===== config.mk =====
export PLATFORM = asap7
export DESIGN_NAME = serializer_stream
export DESIGN_NICKNAME = d
export VERILOG_FILES = /design/src/rtl/serializer_stream.sv
export SDC_FILE = /design/constraint.sdc
export NUM_CORES = 1
export LEC_CHECK = 0
export BUFFER_PORTS_ARGS = -buffer_cell BUFx2_ASAP7_75t_R
export CORE_UTILIZATION = 25
export CORNER = TC
export CTS_CLUSTER_SIZE = 25
export DETAILED_ROUTE_END_ITERATION = 7
export PLACE_DENSITY_LB_ADDON = 0.05
export SLEW_MARGIN = 20
export SYNTH_ARGS = -nofsm -noshare
export SYNTH_HDL_FRONTEND = slang
export SYNTH_SLANG_ARGS = --single-unit
export TNS_END_PERCENT = 30

===== constraint.sdc =====
# times in ps, capacitances in fF
create_clock -name clock -period 429 [get_ports clock]
set_input_delay 21.45 -clock clock [delete_from_list [all_inputs] [get_ports clock]]
set_output_delay 21.45 -clock clock [all_outputs]
set_load 2 [all_outputs]

===== src/rtl/serializer_stream.sv =====
// Parallel-to-serial converter with configurable bit period, bit order, optional
// start/stop framing and a one-word holding buffer for gap-free back-to-back frames.
module serializer_stream #(
    parameter int DATA_WIDTH   = 8,
    parameter int CLKS_PER_BIT = 1,
    parameter bit MSB_FIRST    = 1'b1,
    parameter bit FRAMED       = 1'b0
) (
    input  logic                  clock,
    input  logic                  reset,
    input  logic [DATA_WIDTH-1:0] data_in,
    input  logic                  start,
    output logic                  ready,
    output logic                  busy,
    output logic                  data_out,
    output logic                  frame_done
);

    localparam int FRAME_BITS = DATA_WIDTH + (FRAMED ? 2 : 0);
    localparam int CW         = (CLKS_PER_BIT > 1) ? $clog2(CLKS_PER_BIT) : 1;
    localparam int BW         = $clog2(FRAME_BITS + 1);
    localparam logic [CW-1:0] CNT_LAST   = CW'(CLKS_PER_BIT - 1);
    localparam logic [BW-1:0] BIT_LAST   = BW'(DATA_WIDTH - 1);
    localparam logic          IDLE_LEVEL = FRAMED;

    typedef enum logic [1:0] {
        IDLE,
        START_BIT,
        DATA,
        STOP_BIT
    } state_t;

    state_t                state, state_nxt;
    logic [DATA_WIDTH-1:0] shift_q, shift_nxt;
    logic [DATA_WIDTH-1:0] hold_q, hold_nxt;
    logic                  hold_valid, hold_valid_nxt;
    logic [CW-1:0]         clk_cnt, clk_cnt_nxt;
    logic [BW-1:0]         bit_cnt, bit_cnt_nxt;
    logic                  data_out_nxt, frame_done_nxt;
    logic                  accept, bit_end, frame_end;

    // The bit currently on the line always sits at the head of the shift register.
    function automatic logic head_bit(input logic [DATA_WIDTH-1:0] w);
        return MSB_FIRST ? w[DATA_WIDTH-1] : w[0];
    endfunction

    function automatic logic [DATA_WIDTH-1:0] advance(input logic [DATA_WIDTH-1:0] w);
        return MSB_FIRST ? {w[DATA_WIDTH-2:0], 1'b0} : {1'b0, w[DATA_WIDTH-1:1]};
    endfunction

    assign ready   = !hold_valid;
    assign busy    = (state != IDLE);
    assign accept  = start && ready;
    assign bit_end = (clk_cnt == CNT_LAST);

    always_comb begin
        // NOTE: every signal written here gets a default first, so no path can infer a latch.
        state_nxt      = state;
        shift_nxt      = shift_q;
        hold_nxt       = hold_q;
        hold_valid_nxt = hold_valid;
        clk_cnt_nxt    = clk_cnt;
        bit_cnt_nxt    = bit_cnt;
        frame_done_nxt = 1'b0;
        frame_end      = 1'b0;
        data_out_nxt   = IDLE_LEVEL;

        case (state)
            IDLE: ;
            START_BIT: begin
                if (bit_end) begin
                    state_nxt   = DATA;
                    clk_cnt_nxt = '0;
                end else begin
                    clk_cnt_nxt = clk_cnt + 1'b1;
                end
            end
            DATA: begin
                if (!bit_end) begin
                    clk_cnt_nxt = clk_cnt + 1'b1;
                end else begin
                    clk_cnt_nxt = '0;
                    if (bit_cnt == BIT_LAST) begin
                        if (FRAMED) state_nxt = STOP_BIT;
                        else        frame_end = 1'b1;
                    end else begin
                        bit_cnt_nxt = bit_cnt + 1'b1;
                        shift_nxt   = advance(shift_q);
                    end
                end
            end
            STOP_BIT: begin
                if (bit_end) frame_end   = 1'b1;
                else         clk_cnt_nxt = clk_cnt + 1'b1;
            end
            default: state_nxt = IDLE;
        endcase

        if (frame_end) begin
            frame_done_nxt = 1'b1;
            state_nxt      = IDLE;
        end

        // A waiting word (held, or arriving on the closing edge) starts the next frame with no gap.
        if (frame_end && hold_valid) begin
            shift_nxt      = hold_q;
            hold_valid_nxt = 1'b0;
            clk_cnt_nxt    = '0;
            bit_cnt_nxt    = '0;
            state_nxt      = FRAMED ? START_BIT : DATA;
        end else if (accept && (state == IDLE || frame_end)) begin
            shift_nxt   = data_in;
            clk_cnt_nxt = '0;
            bit_cnt_nxt = '0;
            state_nxt   = FRAMED ? START_BIT : DATA;
        end else if (accept) begin
            hold_nxt       = data_in;
            hold_valid_nxt = 1'b1;
        end

        case (state_nxt)
            START_BIT: data_out_nxt = 1'b0;
            DATA:      data_out_nxt = head_bit(shift_nxt);
            STOP_BIT:  data_out_nxt = 1'b1;
            default:   data_out_nxt = IDLE_LEVEL;
        endcase
    end

    always_ff @(posedge clock or negedge reset) begin
        if (!reset) begin
            // NOTE: the datapath registers are reset along with control so nothing stale survives a reset.
            state      <= IDLE;
            shift_q    <= '0;
            hold_q     <= '0;
            hold_valid <= 1'b0;
            clk_cnt    <= '0;
            bit_cnt    <= '0;
            data_out   <= IDLE_LEVEL;
            frame_done <= 1'b0;
        end else begin
            // NOTE: non-blocking assignments keep every register updating from pre-edge values.
            state      <= state_nxt;
            shift_q    <= shift_nxt;
            hold_q     <= hold_nxt;
            hold_valid <= hold_valid_nxt;
            clk_cnt    <= clk_cnt_nxt;
            bit_cnt    <= bit_cnt_nxt;
            data_out   <= data_out_nxt;
            frame_done <= frame_done_nxt;
        end
    end

endmodule


===== asap7_excerpts/config.mk =====
# Some lines of asap7/config.mk
# The design's config.mk overrides what is set with ?=.
export DONT_USE_CELLS          = *x1p*_ASAP7* *xp*_ASAP7*
export DONT_USE_CELLS          += SDF* ICG*
export IO_PLACER_H             ?= M4
export IO_PLACER_V             ?= M5
export MIN_ROUTING_LAYER       ?= M2
export MIN_CLK_ROUTING_LAYER   ?= M4
export MAX_ROUTING_LAYER       ?= M7

===== asap7_excerpts/tech.lef =====
# Some lines of asap7/lef/asap7_tech_1x_201209.lef
LAYER M1
  TYPE ROUTING ;
  DIRECTION VERTICAL ;
  PITCH 0.036 ;
  WIDTH 0.018 ;
END M1
LAYER M2
  TYPE ROUTING ;
  DIRECTION HORIZONTAL ;
  WIDTH 0.018 ;
  PITCH 0.045 0.036 ;
END M2
LAYER M3
  TYPE ROUTING ;
  DIRECTION VERTICAL ;
  PITCH 0.036 ;
  WIDTH 0.018 ;
END M3
LAYER M4
  TYPE ROUTING ;
  DIRECTION HORIZONTAL ;
  PITCH 0.048 ;
  WIDTH 0.024 ;
END M4
LAYER M5
  TYPE ROUTING ;
  DIRECTION VERTICAL ;
  PITCH 0.048 ;
  WIDTH 0.024 ;
END M5
LAYER M6
  TYPE ROUTING ;
  DIRECTION HORIZONTAL ;
  PITCH 0.064 ;
  WIDTH 0.032 ;
END M6
LAYER M7
  TYPE ROUTING ;
  DIRECTION VERTICAL ;
  PITCH 0.064 ;
  WIDTH 0.032 ;
  TYPE ROUTING ;
  DIRECTION VERTICAL ;
END M7
# Some lines of asap7/lef/asap7sc7p5t_28_R_1x_220121a.lef
SITE asap7sc7p5t
  CLASS CORE ;
  SIZE 0.054 BY 0.270 ;
END asap7sc7p5t

===== asap7_excerpts/setRC.tcl =====
# Some lines of asap7/setRC.tcl
# kohm/um and fF/um, for estimates until the routed wires are extracted.
set_layer_rc -layer M2 -resistance 4.62311E-02 -capacitance 1.84542E-01
set_layer_rc -layer M3 -resistance 3.63251E-02 -capacitance 1.53955E-01
set_layer_rc -layer M4 -resistance 2.03083E-02 -capacitance 1.89434E-01
set_layer_rc -layer M5 -resistance 1.93005E-02 -capacitance 1.71593E-01
set_layer_rc -layer M6 -resistance 1.18619E-02 -capacitance 1.76146E-01
set_layer_rc -layer M7 -resistance 1.25311E-02 -capacitance 1.47030E-01
set_wire_rc -signal -resistance 3.23151E-02 -capacitance 1.73323E-01
set_wire_rc -clock -resistance 5.13971E-02 -capacitance 1.44549E-01

===== asap7_excerpts/cells.lib =====
/* Excerpt of the cell library that the flow read, with its values unchanged. Cells: for some kinds
   of gate, the type with the most instances after synthesis (run 1). It also covers part of the
   worst setup path after layout (run 1). Some of that path's arcs have their delay table, with only
   the index points near the path's slews and loads. Where several tables fit an arc's edges, the
   slowest sets its delay; tables that set no delay on this path are left out. Further tables are
   examples, with their first few index points only. All files have the units and conditions of the
   first. Other cells, attributes and tables are omitted. */
/* asap7/lib/NLDM/asap7sc7p5t_AO_RVT_TT_nldm_211120.lib.gz */
library (asap7sc7p5t_AO_RVT_TT_nldm_211120) {
  delay_model : table_lookup;
  capacitive_load_unit (1,ff);
  leakage_power_unit : "1pW";
  time_unit : "1ps";
  voltage_unit : "1V";
  input_threshold_pct_fall : 50;
  input_threshold_pct_rise : 50;
  nom_temperature : 25;
  nom_voltage : 0.7;
  output_threshold_pct_fall : 50;
  output_threshold_pct_rise : 50;
  slew_lower_threshold_pct_fall : 10;
  slew_lower_threshold_pct_rise : 10;
  slew_upper_threshold_pct_fall : 90;
  slew_upper_threshold_pct_rise : 90;
  operating_conditions (PVT_0P7V_25C) {
    process : 1;
    temperature : 25;
    voltage : 0.7;
  }
  lu_table_template (delay_template_7x7_x1) {
    variable_1 : input_net_transition;
    variable_2 : total_output_net_capacitance;
  }
  cell (AO211x2_ASAP7_75t_R) {
    area : 0.23328;
    pin (Y) {
      direction : output;
      function : "(A1 * A2) + (B) + (C)";
      timing () {
        related_pin : "B";
        timing_sense : positive_unate;
        timing_type : combinational;
        when : "(A1 * !A2 * !C)";
        cell_rise (delay_template_7x7_x1) {
          index_1 ("40, 80");
          index_2 ("11.52, 23.04, 46.08");
          values ( \
            "56.103, 79.0721, 124.762", \
            "66.2751, 89.2812, 134.981" \
          );
        }
      }
    }
    pin (A1) {
      direction : input;
      capacitance : 0.904652;
      rise_capacitance : 0.889725;
      fall_capacitance : 0.904652;
    }
    pin (A2) {
      direction : input;
      capacitance : 0.85239;
      rise_capacitance : 0.844793;
      fall_capacitance : 0.85239;
    }
    pin (B) {
      direction : input;
      capacitance : 0.820134;
      rise_capacitance : 0.806436;
      fall_capacitance : 0.820134;
    }
    pin (C) {
      direction : input;
      capacitance : 0.859869;
      rise_capacitance : 0.859869;
      fall_capacitance : 0.858046;
    }
  }
}
/* asap7/lib/NLDM/asap7sc7p5t_INVBUF_RVT_TT_nldm_220122.lib.gz */
library (asap7sc7p5t_INVBUF_RVT_TT_nldm_211120) {
  cell (INVx1_ASAP7_75t_R) {
    area : 0.04374;
    leakage_power () {
      value : 51.1588;
    }
    pin (Y) {
      direction : output;
      function : "!A";
    }
    pin (A) {
      direction : input;
      capacitance : 0.619928;
      rise_capacitance : 0.619928;
      fall_capacitance : 0.619647;
    }
  }
}
/* asap7/lib/NLDM/asap7sc7p5t_OA_RVT_TT_nldm_211120.lib.gz */
library (asap7sc7p5t_OA_RVT_TT_nldm_211120) {
  lu_table_template (delay_template_7x7_x1) {
    variable_1 : input_net_transition;
    variable_2 : total_output_net_capacitance;
  }
  cell (OA21x2_ASAP7_75t_R) {
    area : 0.10206;
    leakage_power () {
      value : 177.822;
    }
    pin (Y) {
      direction : output;
      function : "(A1 * B) + (A2 * B)";
      timing () {
        related_pin : "A2";
        timing_sense : positive_unate;
        timing_type : combinational;
        cell_rise (delay_template_7x7_x1) {
          index_1 ("80, 160, 320");
          index_2 ("1.44, 2.88");
          values ( \
            "37.5219, 41.3087", \
            "46.9983, 50.9958", \
            "59.203, 63.6629" \
          );
        }
      }
    }
    pin (A1) {
      direction : input;
      capacitance : 0.554684;
      rise_capacitance : 0.547145;
      fall_capacitance : 0.554684;
    }
    pin (A2) {
      direction : input;
      capacitance : 0.584891;
      rise_capacitance : 0.583924;
      fall_capacitance : 0.584891;
    }
    pin (B) {
      direction : input;
      capacitance : 0.572654;
      rise_capacitance : 0.572654;
      fall_capacitance : 0.565111;
    }
  }
}
/* asap7/lib/NLDM/asap7sc7p5t_SEQ_RVT_TT_nldm_220123.lib */
library (asap7sc7p5t_SEQ_RVT_TT_nldm_220123) {
  lu_table_template (delay_template_7x7) {
    variable_1 : input_net_transition;
    variable_2 : total_output_net_capacitance;
  }
  power_lut_template (passive_power_template_7x1) {
    variable_1 : input_transition_time;
  }
  cell (DFFASRHQNx1_ASAP7_75t_R) {
    area : 0.37908;
    leakage_power () {
      value : 288.555;
    }
    pin (QN) {
      direction : output;
      function : "IQN";
      timing () {
        related_pin : "CLK";
        timing_sense : non_unate;
        timing_type : rising_edge;
        cell_fall (delay_template_7x7) {
          index_1 ("40, 80");
          index_2 ("2.88, 5.76, 11.52");
          values ( \
            "77.9739, 91.4094, 113.046", \
            "86.1947, 99.6339, 121.274" \
          );
        }
      }
    }
    pin (CLK) {
      direction : input;
      capacitance : 0.462899;
      rise_capacitance : 0.462899;
      fall_capacitance : 0.461096;
      internal_power () {
        when : "(!D * !RESETN * !SETN * !QN)";
        rise_power (passive_power_template_7x1) {
          index_1 ("5, 10");
          values ( \
            "0.267014, 0.264108" \
          );
        }
      }
    }
    pin (D) {
      direction : input;
      capacitance : 0.561679;
      rise_capacitance : 0.561679;
      fall_capacitance : 0.558755;
    }
    pin (RESETN) {
      direction : input;
      capacitance : 0.73979;
      rise_capacitance : 0.73979;
      fall_capacitance : 0.737324;
    }
    pin (SETN) {
      direction : input;
      capacitance : 1.07945;
      rise_capacitance : 1.07724;
      fall_capacitance : 1.07945;
    }
    ff (IQN,IQNN) {
      clear : "!SETN";
      clocked_on : "CLK";
      next_state : "!D";
      preset : "!RESETN";
    }
  }
}
/* asap7/lib/NLDM/asap7sc7p5t_SIMPLE_RVT_TT_nldm_211120.lib.gz */
library (asap7sc7p5t_SIMPLE_RVT_TT_nldm_211120) {
  lu_table_template (delay_template_7x7_x1) {
    variable_1 : input_net_transition;
    variable_2 : total_output_net_capacitance;
  }
  cell (AND2x2_ASAP7_75t_R) {
    area : 0.08748;
    leakage_power () {
      value : 149.786;
    }
    pin (Y) {
      direction : output;
      function : "(A * B)";
    }
    pin (A) {
      direction : input;
      capacitance : 0.483326;
      rise_capacitance : 0.483326;
      fall_capacitance : 0.470103;
    }
    pin (B) {
      direction : input;
      capacitance : 0.526322;
      rise_capacitance : 0.526025;
      fall_capacitance : 0.526322;
    }
  }
  cell (NAND2x1_ASAP7_75t_R) {
    area : 0.08748;
    leakage_power () {
      value : 91.2355;
    }
    pin (Y) {
      direction : output;
      function : "(!A) + (!B)";
      timing () {
        related_pin : "A";
        timing_sense : negative_unate;
        timing_type : combinational;
        cell_rise (delay_template_7x7_x1) {
          index_1 ("80, 160, 320");
          index_2 ("1.44, 2.88, 5.76");
          values ( \
            "34.8475, 43.9521, 58.3469", \
            "48.1528, 60.5689, 80.4883", \
            "67.6185, 84.5849, 111.54" \
          );
        }
      }
    }
    pin (A) {
      direction : input;
      capacitance : 0.990183;
      rise_capacitance : 0.990183;
      fall_capacitance : 0.953971;
    }
    pin (B) {
      direction : input;
      capacitance : 0.990331;
      rise_capacitance : 0.988843;
      fall_capacitance : 0.990331;
    }
  }
}

The excerpt's cells in the synthesized netlist (run 1)
{"lib_cell": "DFFASRHQNx1", "count": 24, "area_um2": 9.098}
{"lib_cell": "OA21x2", "count": 16, "area_um2": 1.633}
{"lib_cell": "NAND2x1", "count": 15, "area_um2": 1.312}
{"lib_cell": "INVx1", "count": 10, "area_um2": 0.437}
{"lib_cell": "AND2x2", "count": 8, "area_um2": 0.700}
{"lib_cell": "AO211x2", "count": 1, "area_um2": 0.233}
{"lib_cell": "other types (24)", "count": 51, "area_um2": 5.730}
{"lib_cell": "total", "count": 125, "area_um2": 19.144}

Worst setup path after layout (run 1), arc by arc
Extracted parasitics: loads include the wires, and delays are computed at the effective capacitance, not at the whole load.
{"block": "layout_launch", "path_type": "register -> register", "launch_clock_arrival_ps": 49.7}
{"lib_cell": "DFFASRHQNx1", "arc": "CLK -> QN", "edge_in_out": "rise -> fall", "wire_delay_in_ps": 0.0, "input_slew_ps": 41.5, "output_load_fF": 10.56, "cell_delay_ps": 108.0, "out_arrival_ps": 157.6}
{"lib_cell": "NAND2x1", "arc": "A -> Y", "edge_in_out": "fall -> rise", "wire_delay_in_ps": 3.1, "input_slew_ps": 94.5, "output_load_fF": 3.57, "cell_delay_ps": 50.6, "out_arrival_ps": 211.3}
{"lib_cell": "AO211x2", "arc": "B -> Y", "edge_in_out": "rise -> rise", "wire_delay_in_ps": 0.3, "input_slew_ps": 56.8, "output_load_fF": 16.56, "cell_delay_ps": 67.6, "out_arrival_ps": 279.2}
{"lib_cell": "OA21x2", "arc": "A2 -> Y", "edge_in_out": "rise -> rise", "wire_delay_in_ps": 6.5, "input_slew_ps": 86.7, "output_load_fF": 0.71, "cell_delay_ps": 36.4, "out_arrival_ps": 322.1}
{"block": "layout_path_end", "arrival_ps": 322.2, "required_ps": 464.9, "slack_ps": 142.7}

==> flow_summary.json, run 1 <==
{
  "drt-vias-per-instance": 5.49,
  "cts_resized": 0,
  "chipWidth_um": 10.8,
  "cp.buffers_inverters": 0,
  "ctsLongestPathBuffers": 2,
  "ys_types": 30,
  "tritoncts.num_buffers": 3,
  "leading_cell_types_in_the_layout_fill_and_taps_excluded": "BUFx2, DFFASRHQNx1, TIEHIx1",
  "fp-row-count": 32,
  "fin_nets": 181,
  "setup_tns_final_ps": 0,
  "post_synth_inst_count": 125,
  "slew_violations": 0,
  "final_critical_path_setup_slack_ps": 143,
  "area_delta_synth_final_pct": 23.0,
  "slew_headroom": 0.591,
  "drc_violation_count_after_routing": 0,
  "critical-path-slowest-cell": "DFFASRHQNx1",
  "use_m4": 0.0126,
  "synth_warnings": 1,
  "critical_path.top_delay_family": "flip-flops",
  "cts_tree": "done",
  "detail_route.first_pass.iterations": 2,
  "drive_gt1_frac": 0.414,
  "cts.clk_slew.worst_paths_ps": 42,
  "htree_num_levels": 1,
  "worst_setup_path_end_kind": "flop",
  "synth.cell_area_um2": 19.1,
  "grt_util_all_layers": 0.0409,
  "status": "finished clean",
  "clock_network_latency_to_the_later_pin_of_the_worst_skew_pair_ps": 50,
  "cp_max_fo": 17,
  "core-area_um2": 75.1,
  "drv_cap": 0,
  "synth_area_per_cell_um2": 0.153,
  "cp_data_required_time_ps": 465,
  "routabilityCongestion": 0.499,
  "num_antenna_cells": 0,
  "grt_setup_unrepaired": "false",
  "die_y_um": 10.8,
  "port_buffers": 14,
  "detail_route.iter0.violations": 29,
  "crit_path_max_incr_delay_ps": 108,
  "maximum_number_of_pins_on_one_net_before_global_route_repair": 25,
  "setup.worst_path.start_class": "flop",
  "worstPathArrival_ps": 322,
  "worstMarginPinSlew_ps": 131,
  "grt_overflow": 0,
  "synth-seq-area-share": 0.475,
  "ant_nets": 0,
  "post-place-ws_ps": 150,
  "finalWirelength_um": 355,
  "dieArea_um2": 116,
  "yosys_register_bits": 24,
  "power.ir.vdd_worst_uv": 2210,
  "detailed_place_hpwl_um": 247,
  "root_buffer": "BUFx2",
  "ctsHoldBuffers": 10,
  "route.detailed.wl_per_inst_um": 1.52,
  "holdCritPathClass": "in2reg",
  "dr_total_vias": 1280,
  "worstPathCellList": "NAND2x1 > AO211x2 > OA21x2",
  "m3_usage_in_global_routing": 0.0768,
  "cts.repair_timing.setup_buffer_count": 0,
  "most_common_library_cell_in_the_layout_ignoring_fill_and_taps": "BUFx2",
  "global_route.peak_usage_layer": "M2",
  "critical_path_class": "reg2reg",
  "timing.final.crit_share": 0.667,
  "leakagePower_nw": 14.5,
  "numClockSinks": 24,
  "use_m2": 0.0985,
  "wire_length_of_the_first_global_routing_pass_um": 588,
  "report.final.setup_viol": 0,
  "via_count_of_the_first_global_routing_pass": 1251,
  "initial_utilization": 0.255,
  "i_o_pins": 15,
  "finalClockSkew_ps": 4.66,
  "minimum_clock_period_ps": 286,
  "hold_viol_final": 0,
  "fmax_ghz": 3.49,
  "powerDensity_mw_per_mm2": 15900
}
-- state kept, by name (all words and copies together) (netlist names) --
name	cells
frame_done	1
state	1
hold_valid	1
hold_q	8
data_out	1
shift_q	8
bit_cnt	4
-- path summary, 6_finish.rpt --
path,slack (ps),to,depth (start not counted),start
worst max-delay path,143,hold_q[2],3,hold_valid
worst min-delay path,4,hold_q[6],3,data_in[6]
worst max register to register,143,hold_q[2],3,hold_valid
worst min register to register,65,shift_q[2],2,shift_q[2]
max in group asynchronous,390,hold_q[2],3,reset
min in group asynchronous,11,bit_cnt[1],3,reset
-- metal layers --
| metal | up-vias | share of wire | routed length (µm) |
|---|---|---|---|
| M7 | - | 0 | 0 |
| M6 | 0 | 0 | 0 |
| M5 | 0 | 0.028 | 10 |
| M4 | 14 | 0.054 | 19 |
| M3 | 41 | 0.45 | 159 |
| M2 | 735 | 0.47 | 166 |
| M1 | 490 | - | - |
-- layout make-up --
type	count	area, µm²
fill	365	51.6
sequential	24	9.10
multi-input combinational	79	8.66
timing repair buffer	26	1.90
tap	64	1.87
tie	24	1.05
inverter	12	0.583
clock buffer	4	0.394
-- metrics by stage --
stage / total power, mW / cell area [µm²] / hold slack, ps / utilization / cells
6_report: 0.375 / 23.5 / 3.96 / 0.313 / 233
5_1_grt: 0.392 / 23.5 / 1.82 / 0.313 / 233
4_1_cts: 0.378 / 23.4 / 1.72 / 0.312 / 231
3_5_place_dp: 0.341 / 22.3 / 43.9 / 0.297 / 217
3_3_place_gp: 0.343 / 22.3 / 44.1 / 0.297 / 217
2_1_floorplan: 0.326 / 20.1 / 0.287 / - / 148
-- worst reg2reg max path, stage by stage (launching register included) --
cell and delay [ps]:
DFFASRHQNx1 108, NAND2x1 54, AO211x2 68, OA21x2 43
-- cells by family after synthesis --
kind of cell,count (synthesis),synth area share
AO/OA/AOI/OAI,44,0.277
AND/OR/NAND/NOR,35,0.175
flip-flops,24,0.475
buffers and inverters,21,0.0701
other,1,0.00228
-- synthesized netlist by cell type (all sizes together) --
master,count,area (µm²)
DFFASRHQN,24,9.10
OA21,16,1.63
NAND2,15,1.31
INV,12,0.583
BUF,9,0.758
AND2,8,0.700
OAI21,7,0.816
OA211,6,0.700
OR4,5,0.510
AO21,4,0.365
AND3,2,0.190
AOI211,2,0.350
AOI21,2,0.233
OA31,2,0.437
OR2,2,0.175
AO211,1,0.233
AO221,1,0.146
AO22,1,0.131
AO32,1,0.117
NOR2,1,0.0875
NOR3,1,0.292
OAI22,1,0.146
OR3,1,0.0875
TIEHI,1,0.0437
-- power breakdown --
group	internal (mW)	switching [mW]
logic	0.103	0.0862
clock network	0.0151	0.0206
registers	0.115	0.0353
total	0.232	0.142
Power figures use the tool's default switching activity.
==> run 2: changes to the inputs <==
clock period = 262 ps   (was 429 ps; I/O delays follow)
==> flow_summary.json, run 2 (same netlist as run 1, synthesis figures left out) <==
{
  "fp-row-count": 32,
  "htree_num_levels": 1,
  "report.final.setup_viol": 0,
  "via_count_of_the_first_global_routing_pass": 1304,
  "cts.clk_slew.worst_paths_ps": 42,
  "global_route.peak_usage_layer": "M2",
  "cts_tree": "done",
  "power.switching_uw": 243,
  "grt_setup_unrepaired": "true",
  "drc_violation_count_after_routing": 0,
  "critical-path-slowest-cell": "DFFASRHQNx1",
  "holdCritPathClass": "in2async",
  "area_delta_synth_final_pct": 29.2,
  "cts_resized": 0,
  "core-area_um2": 75.1,
  "grt_util_all_layers": 0.0451,
  "dr_total_vias": 1361,
  "minimum_clock_period_ps": 253,
  "power.ir.vdd_worst_uv": 3740,
  "leakagePower_nw": 16.1,
  "ant_nets": 0,
  "cp_max_fo": 17,
  "finalClockSkew_ps": 4.47,
  "setup.worst_path.start_class": "flop",
  "numClockSinks": 24,
  "clock_network_latency_to_the_later_pin_of_the_worst_skew_pair_ps": 50,
  "maximum_number_of_pins_on_one_net_before_global_route_repair": 25,
  "root_buffer": "BUFx2",
  "detailed_place_hpwl_um": 274,
  "initial_utilization": 0.255,
  "critical_path_class": "reg2reg",
  "setup_tns_final_ps": 0,
  "routabilityCongestion": 0.500,
  "slew_headroom": 0.662,
  "wire_length_of_the_first_global_routing_pass_um": 641,
  "intPower_uw": 396,
  "crit_path_max_incr_delay_ps": 79,
  "slew_violations": 0,
  "fmax_ghz": 3.96,
  "port_buffers": 14,
  "worstPathArrival_ps": 288,
  "cp_data_required_time_ps": 297,
  "status": "finished clean",
  "tritoncts.num_buffers": 3,
  "most_common_library_cell_in_the_layout_ignoring_fill_and_taps": "BUFx2",
  "post-place-ws_ps": 7.05,
  "final_critical_path_setup_slack_ps": 9.41,
  "die_y_um": 10.8,
  "pwr-share-comb": 0.574,
  "chipWidth_um": 10.8,
  "drive_gt1_frac": 0.462,
  "dpl_cell_area_um2": 22.9,
  "i_o_pins": 15,
  "seq_power_share": 0.355,
  "powerDensity_mw_per_mm2": 25800,
  "dieArea_um2": 116,
  "post-route-util": 0.329,
  "fin_nets": 197,
  "num_antenna_cells": 0,
  "largest_registers": "hold_q (8), shift_q (8), bit_cnt (4)",
  "routed-wl-m4_um": 22,
  "detail_route.first_pass.iterations": 2,
  "final_area_um2": 24.7,
  "hold_viol_final": 0,
  "finalWirelength_um": 387,
  "clock_power_share": 0.071,
  "grt_overflow": 0,
  "detail_route.iter0.violations": 34,
  "ctsLongestPathBuffers": 2,
  "worst_setup_path_end_kind": "flop",
  "use_m2": 0.107,
  "detailroute.wirelength.m3_um": 182,
  "drt-vias-per-instance": 5.49,
  "leading_cell_types_in_the_layout_fill_and_taps_excluded": "BUFx2, DFFASRHQNx1, TIEHIx1",
  "drv_cap": 0,
  "m3_usage_in_global_routing": 0.0858,
  "routedLengthm2_um": 173,
  "worstMarginPinSlew_ps": 108,
  "timing.final.crit_share": 0.964,
  "route.detailed.wl_per_inst_um": 1.56,
  "use_m4": 0.0143,
  "worstPathCellList": "NOR3x2 > BUFx3 > AO211x2 > NAND2x1 > OA21x2",
  "power.switching_fraction": 0.380
}
-- run 2: cell types whose count changed in the layout (fill, tap and decap cells not counted), sizes merged --
cell,change
BUF,+15
-- run 2: final cells by class --
cell class              count  area [µm²]
clock buffers               3       0.219
fillers                   383        50.4
inverters                  12       0.583
multi-input cells          79        8.66
flip-flops and latches     24        9.10
well taps                  64        1.87
tie cells                  24        1.05
repair buffers             42        3.27
-- run 2: metal layers --
layer,share of wire,vias up
M5,0.023,0
M7,0,-
M6,0,0
M4,0.057,12
M3,0.47,56
M2,0.45,772
M1,-,521
-- run 2: per-stage QoR --
stage | hold slack (ps) | instances | power (mW)
final | 2.80 | 248 | 0.639
after global routing | 4.29 | 248 | 0.670
after CTS | 4.64 | 246 | 0.636
after global placement | 35.2 | 224 | 0.585
after floorplan | -8.06 | 148 | 0.533
after detailed placement | 36.4 | 224 | 0.584
-- run 2: repair_timing --
action | CTS | global route
gates cloned | 0 | 0
setup buffers | 1 | 2
endpoints found under the hold margin | 38 | 0
setup endpoints to repair | 1 | 8
hold buffers | 18 | 0
-- run 2: power by group through the flow --
stage	sequential (mW)	clock, mW	combinational [mW]
floorplan	0.231	0	0.302
global route	0.231	0.0503	0.389
detailed placement	0.233	0	0.351
finish	0.227	0.0456	0.367
CTS	0.228	0.0469	0.361
global placement	0.233	0	0.351
-- run 2: worst paths after layout --
path                       cells after the start  startpoint  slack (ps)         end
setup / recovery                               5  bit_cnt[2]           9   hold_q[4]
hold / removal                                 3       reset           3  bit_cnt[1]
setup reg to reg                               5  bit_cnt[2]           9   hold_q[4]
hold reg to reg                                1  bit_cnt[3]          58  bit_cnt[3]
max in group asynchronous                      3       reset         231   hold_q[5]
min in group clock                             4       start           7  shift_q[0]
-- run 2: worst max-delay path, delay by kind of cell, from the launching register on --
kind                   cells  cell delay [ps]
buffers and inverters      1               31
DFF                        1               79
AOI/OAI and AO/OA          2               76
and+or+nand+nor            2               47
==> run 3: changes to the inputs <==
--- a/config.mk
+++ b/config.mk
@@ -11,4 +11,5 @@
 export CTS_CLUSTER_SIZE = 25
 export DETAILED_ROUTE_END_ITERATION = 7
+export MAX_ROUTING_LAYER = M5
 export PLACE_DENSITY_LB_ADDON = 0.05
 export SLEW_MARGIN = 20
==> constraint.sdc (replaced) <==
# times in ps, capacitances in fF
create_clock -name clock -period 262 [get_ports clock]
set_input_delay 0 -clock clock [delete_from_list [all_inputs] [get_ports clock]]
set_output_delay 0 -clock clock [all_outputs]
set_load 2 [all_outputs]
==> flow_summary.json, run 3 (same netlist as run 1, synthesis figures left out) <==
{
  "critical_path_class": "reg2reg",
  "wire_length_of_the_first_global_routing_pass_um": 660,
  "critical-path-slowest-cell": "DFFASRHQNx1",
  "fin_nets": 206,
  "leading_cell_types_in_the_layout_fill_and_taps_excluded": "BUFx2, DFFASRHQNx1, TIEHIx1",
  "final_critical_path_setup_slack_ps": 18.0,
  "num_antenna_cells": 0,
  "post-place-ws_ps": 6.54,
  "seq_power_share": 0.352,
  "drc_violation_count_after_routing": 0,
  "regToRegEndpoint": "shift_q[3]",
  "power.switching_fraction": 0.382,
  "dr_total_vias": 1409,
  "die_y_um": 10.8,
  "largest_registers": "hold_q (8), shift_q (8), bit_cnt (4)",
  "grt_overflow": 0,
  "route.detailed.wl_per_inst_um": 1.60,
  "drt-vias-per-instance": 5.48,
  "grt_setup_unrepaired": "false",
  "routabilityCongestion": 0.539,
  "htree_num_levels": 1,
  "worstPathArrival_ps": 277,
  "minimum_clock_period_ps": 244,
  "n_fill_cell": 392,
  "i_o_pins": 15,
  "power.switching_uw": 246,
  "detail_route.first_pass.iterations": 3,
  "drv_cap": 0,
  "slew_headroom": 0.658,
  "final_area_um2": 25.6,
  "crit-reg2reg-launch": "bit_cnt[1]",
  "timing.final.crit_share": 0.931,
  "worst_setup_path_end_kind": "flop",
  "fmax_ghz": 4.10,
  "routedLengthm2_um": 199,
  "cp_data_required_time_ps": 295,
  "hold_viol_final": 0,
  "r2r_depth": 5,
  "most_common_library_cell_in_the_layout_ignoring_fill_and_taps": "BUFx2",
  "port_buffers": 14,
  "dieArea_um2": 116,
  "worstMarginPinSlew_ps": 109,
  "cts_tree": "done",
  "hold-worst-slack_ps": 3.05,
  "slew_violations": 0,
  "root_buffer": "BUFx2",
  "tritoncts.num_buffers": 3,
  "clock_power_share": 0.070,
  "leakagePower_nw": 16.8,
  "ctsLongestPathBuffers": 2,
  "report.final.setup_viol": 0,
  "fp-row-count": 32,
  "core-area_um2": 75.1,
  "timing.hold.worst_endpoint": "hold_q[3]",
  "detail_route.iter0.violations": 17,
  "hold_start": "data_in[3]",
  "grt_util_all_layers": 0.0599,
  "finalClockSkew_ps": 5.35,
  "worstPathCellList": "NOR3x2 > BUFx3 > AOI21x1 > OR4x1 > OAI21x1",
  "clock_network_latency_to_the_later_pin_of_the_worst_skew_pair_ps": 50,
  "cts_resized": 0,
  "crit_path_max_incr_delay_ps": 81,
  "cp_max_fo": 11,
  "fin_total_pwr_uw": 645,
  "detailroute.wirelength.m3_um": 184,
  "setup.reg_to_reg.worst_slack_ps": 18,
  "initial_utilization": 0.255,
  "drive_gt1_frac": 0.487,
  "holdCritPathClass": "in2reg",
  "numClockSinks": 24,
  "setup_tns_final_ps": 0,
  "detailed_place_hpwl_um": 275,
  "setup.worst_path.start_class": "flop",
  "hold-path-cell-count": 4,
  "dpl_cell_area_um2": 22.9,
  "area_delta_synth_final_pct": 33.5,
  "powerDensity_mw_per_mm2": 25200,
  "power.ir.vdd_worst_uv": 3010,
  "intPower_uw": 399,
  "via_count_of_the_first_global_routing_pass": 1347,
  "maximum_number_of_pins_on_one_net_before_global_route_repair": 25,
  "chipWidth_um": 10.8,
  "cts.clk_slew.worst_paths_ps": 43,
  "ant_nets": 0,
  "finalWirelength_um": 410,
  "routed-wl-m4_um": 17,
  "status": "finished clean",
  "pwr-share-comb": 0.577
}
-- run 3: cell types whose count changed in the layout (fill, tap and decap cells not counted), sizes merged --
| cell | before | now |
|---|---|---|
| BUF | 45 | 53 |
| AO211 | 1 | 2 |
-- run 3: per-stage QoR --
stage	std cells	util
CTS	253	0.334
floorplan	148	-
detailed placement	224	0.306
finish	257	0.340
global placement	224	0.306
global route	257	0.340
-- run 3: per-layer routing --
layer | share of wire | global-route usage
M7 | 0 | -
M6 | 0 | -
M5 | 0.022 | 0.0119
M4 | 0.041 | 0.0100
M3 | 0.45 | 0.0864
M2 | 0.49 | 0.116
-- run 3: final cells by class --
type                       instances  area (µm²)  share of cell area
tie                               24        1.05              0.0411
timing repair buffer              50        3.85               0.151
tap                               64        1.87              0.0730
sequential                        24        9.10               0.356
clock buffer                       3       0.219             0.00856
multi-input combinational         80        8.89               0.348
inverter                          12       0.583              0.0228
-- run 3: worst max path at each step --
stage               start    endpoint  slack (ps)  cells after the start
2_1_floorplan  bit_cnt[1]  shift_q[1]          18                      6
3_3_place_gp   bit_cnt[2]   hold_q[1]           8                      5
3_5_place_dp   bit_cnt[2]   hold_q[4]           7                      5
4_1_cts        hold_valid   hold_q[7]           5                      3
5_1_grt        bit_cnt[1]  shift_q[5]           5                      5
6_report       bit_cnt[1]  shift_q[3]          18                      5
-- run 3: worst max-delay path, delay by kind of cell, from the launching register on --
kind	cells	cell delay [ps]
compound gates	2	42
simple gates	2	69
buf+inv	1	32
flops	1	81
-- run 3: power groups by stage --
stage	sequential [mW]	clock [mW]	combinational, mW
after global placement	0.233	0	0.351
after detailed placement	0.234	0	0.352
after global routing	0.231	0.0504	0.396
final	0.227	0.0454	0.372
after floorplan	0.231	0	0.302
after CTS	0.228	0.0472	0.363
-- run 3: repair_timing --
| item | 4_1_cts | 5_1_grt |
|---|---|---|
| hold buffers | 25 | 1 |
| setup endpoints to repair | 5 | 8 |
| pin swaps | 0 | 0 |
| endpoints found under the hold margin | 39 | 1 |
| gates cloned | 0 | 1 |
| setup buffers | 1 | 2 |
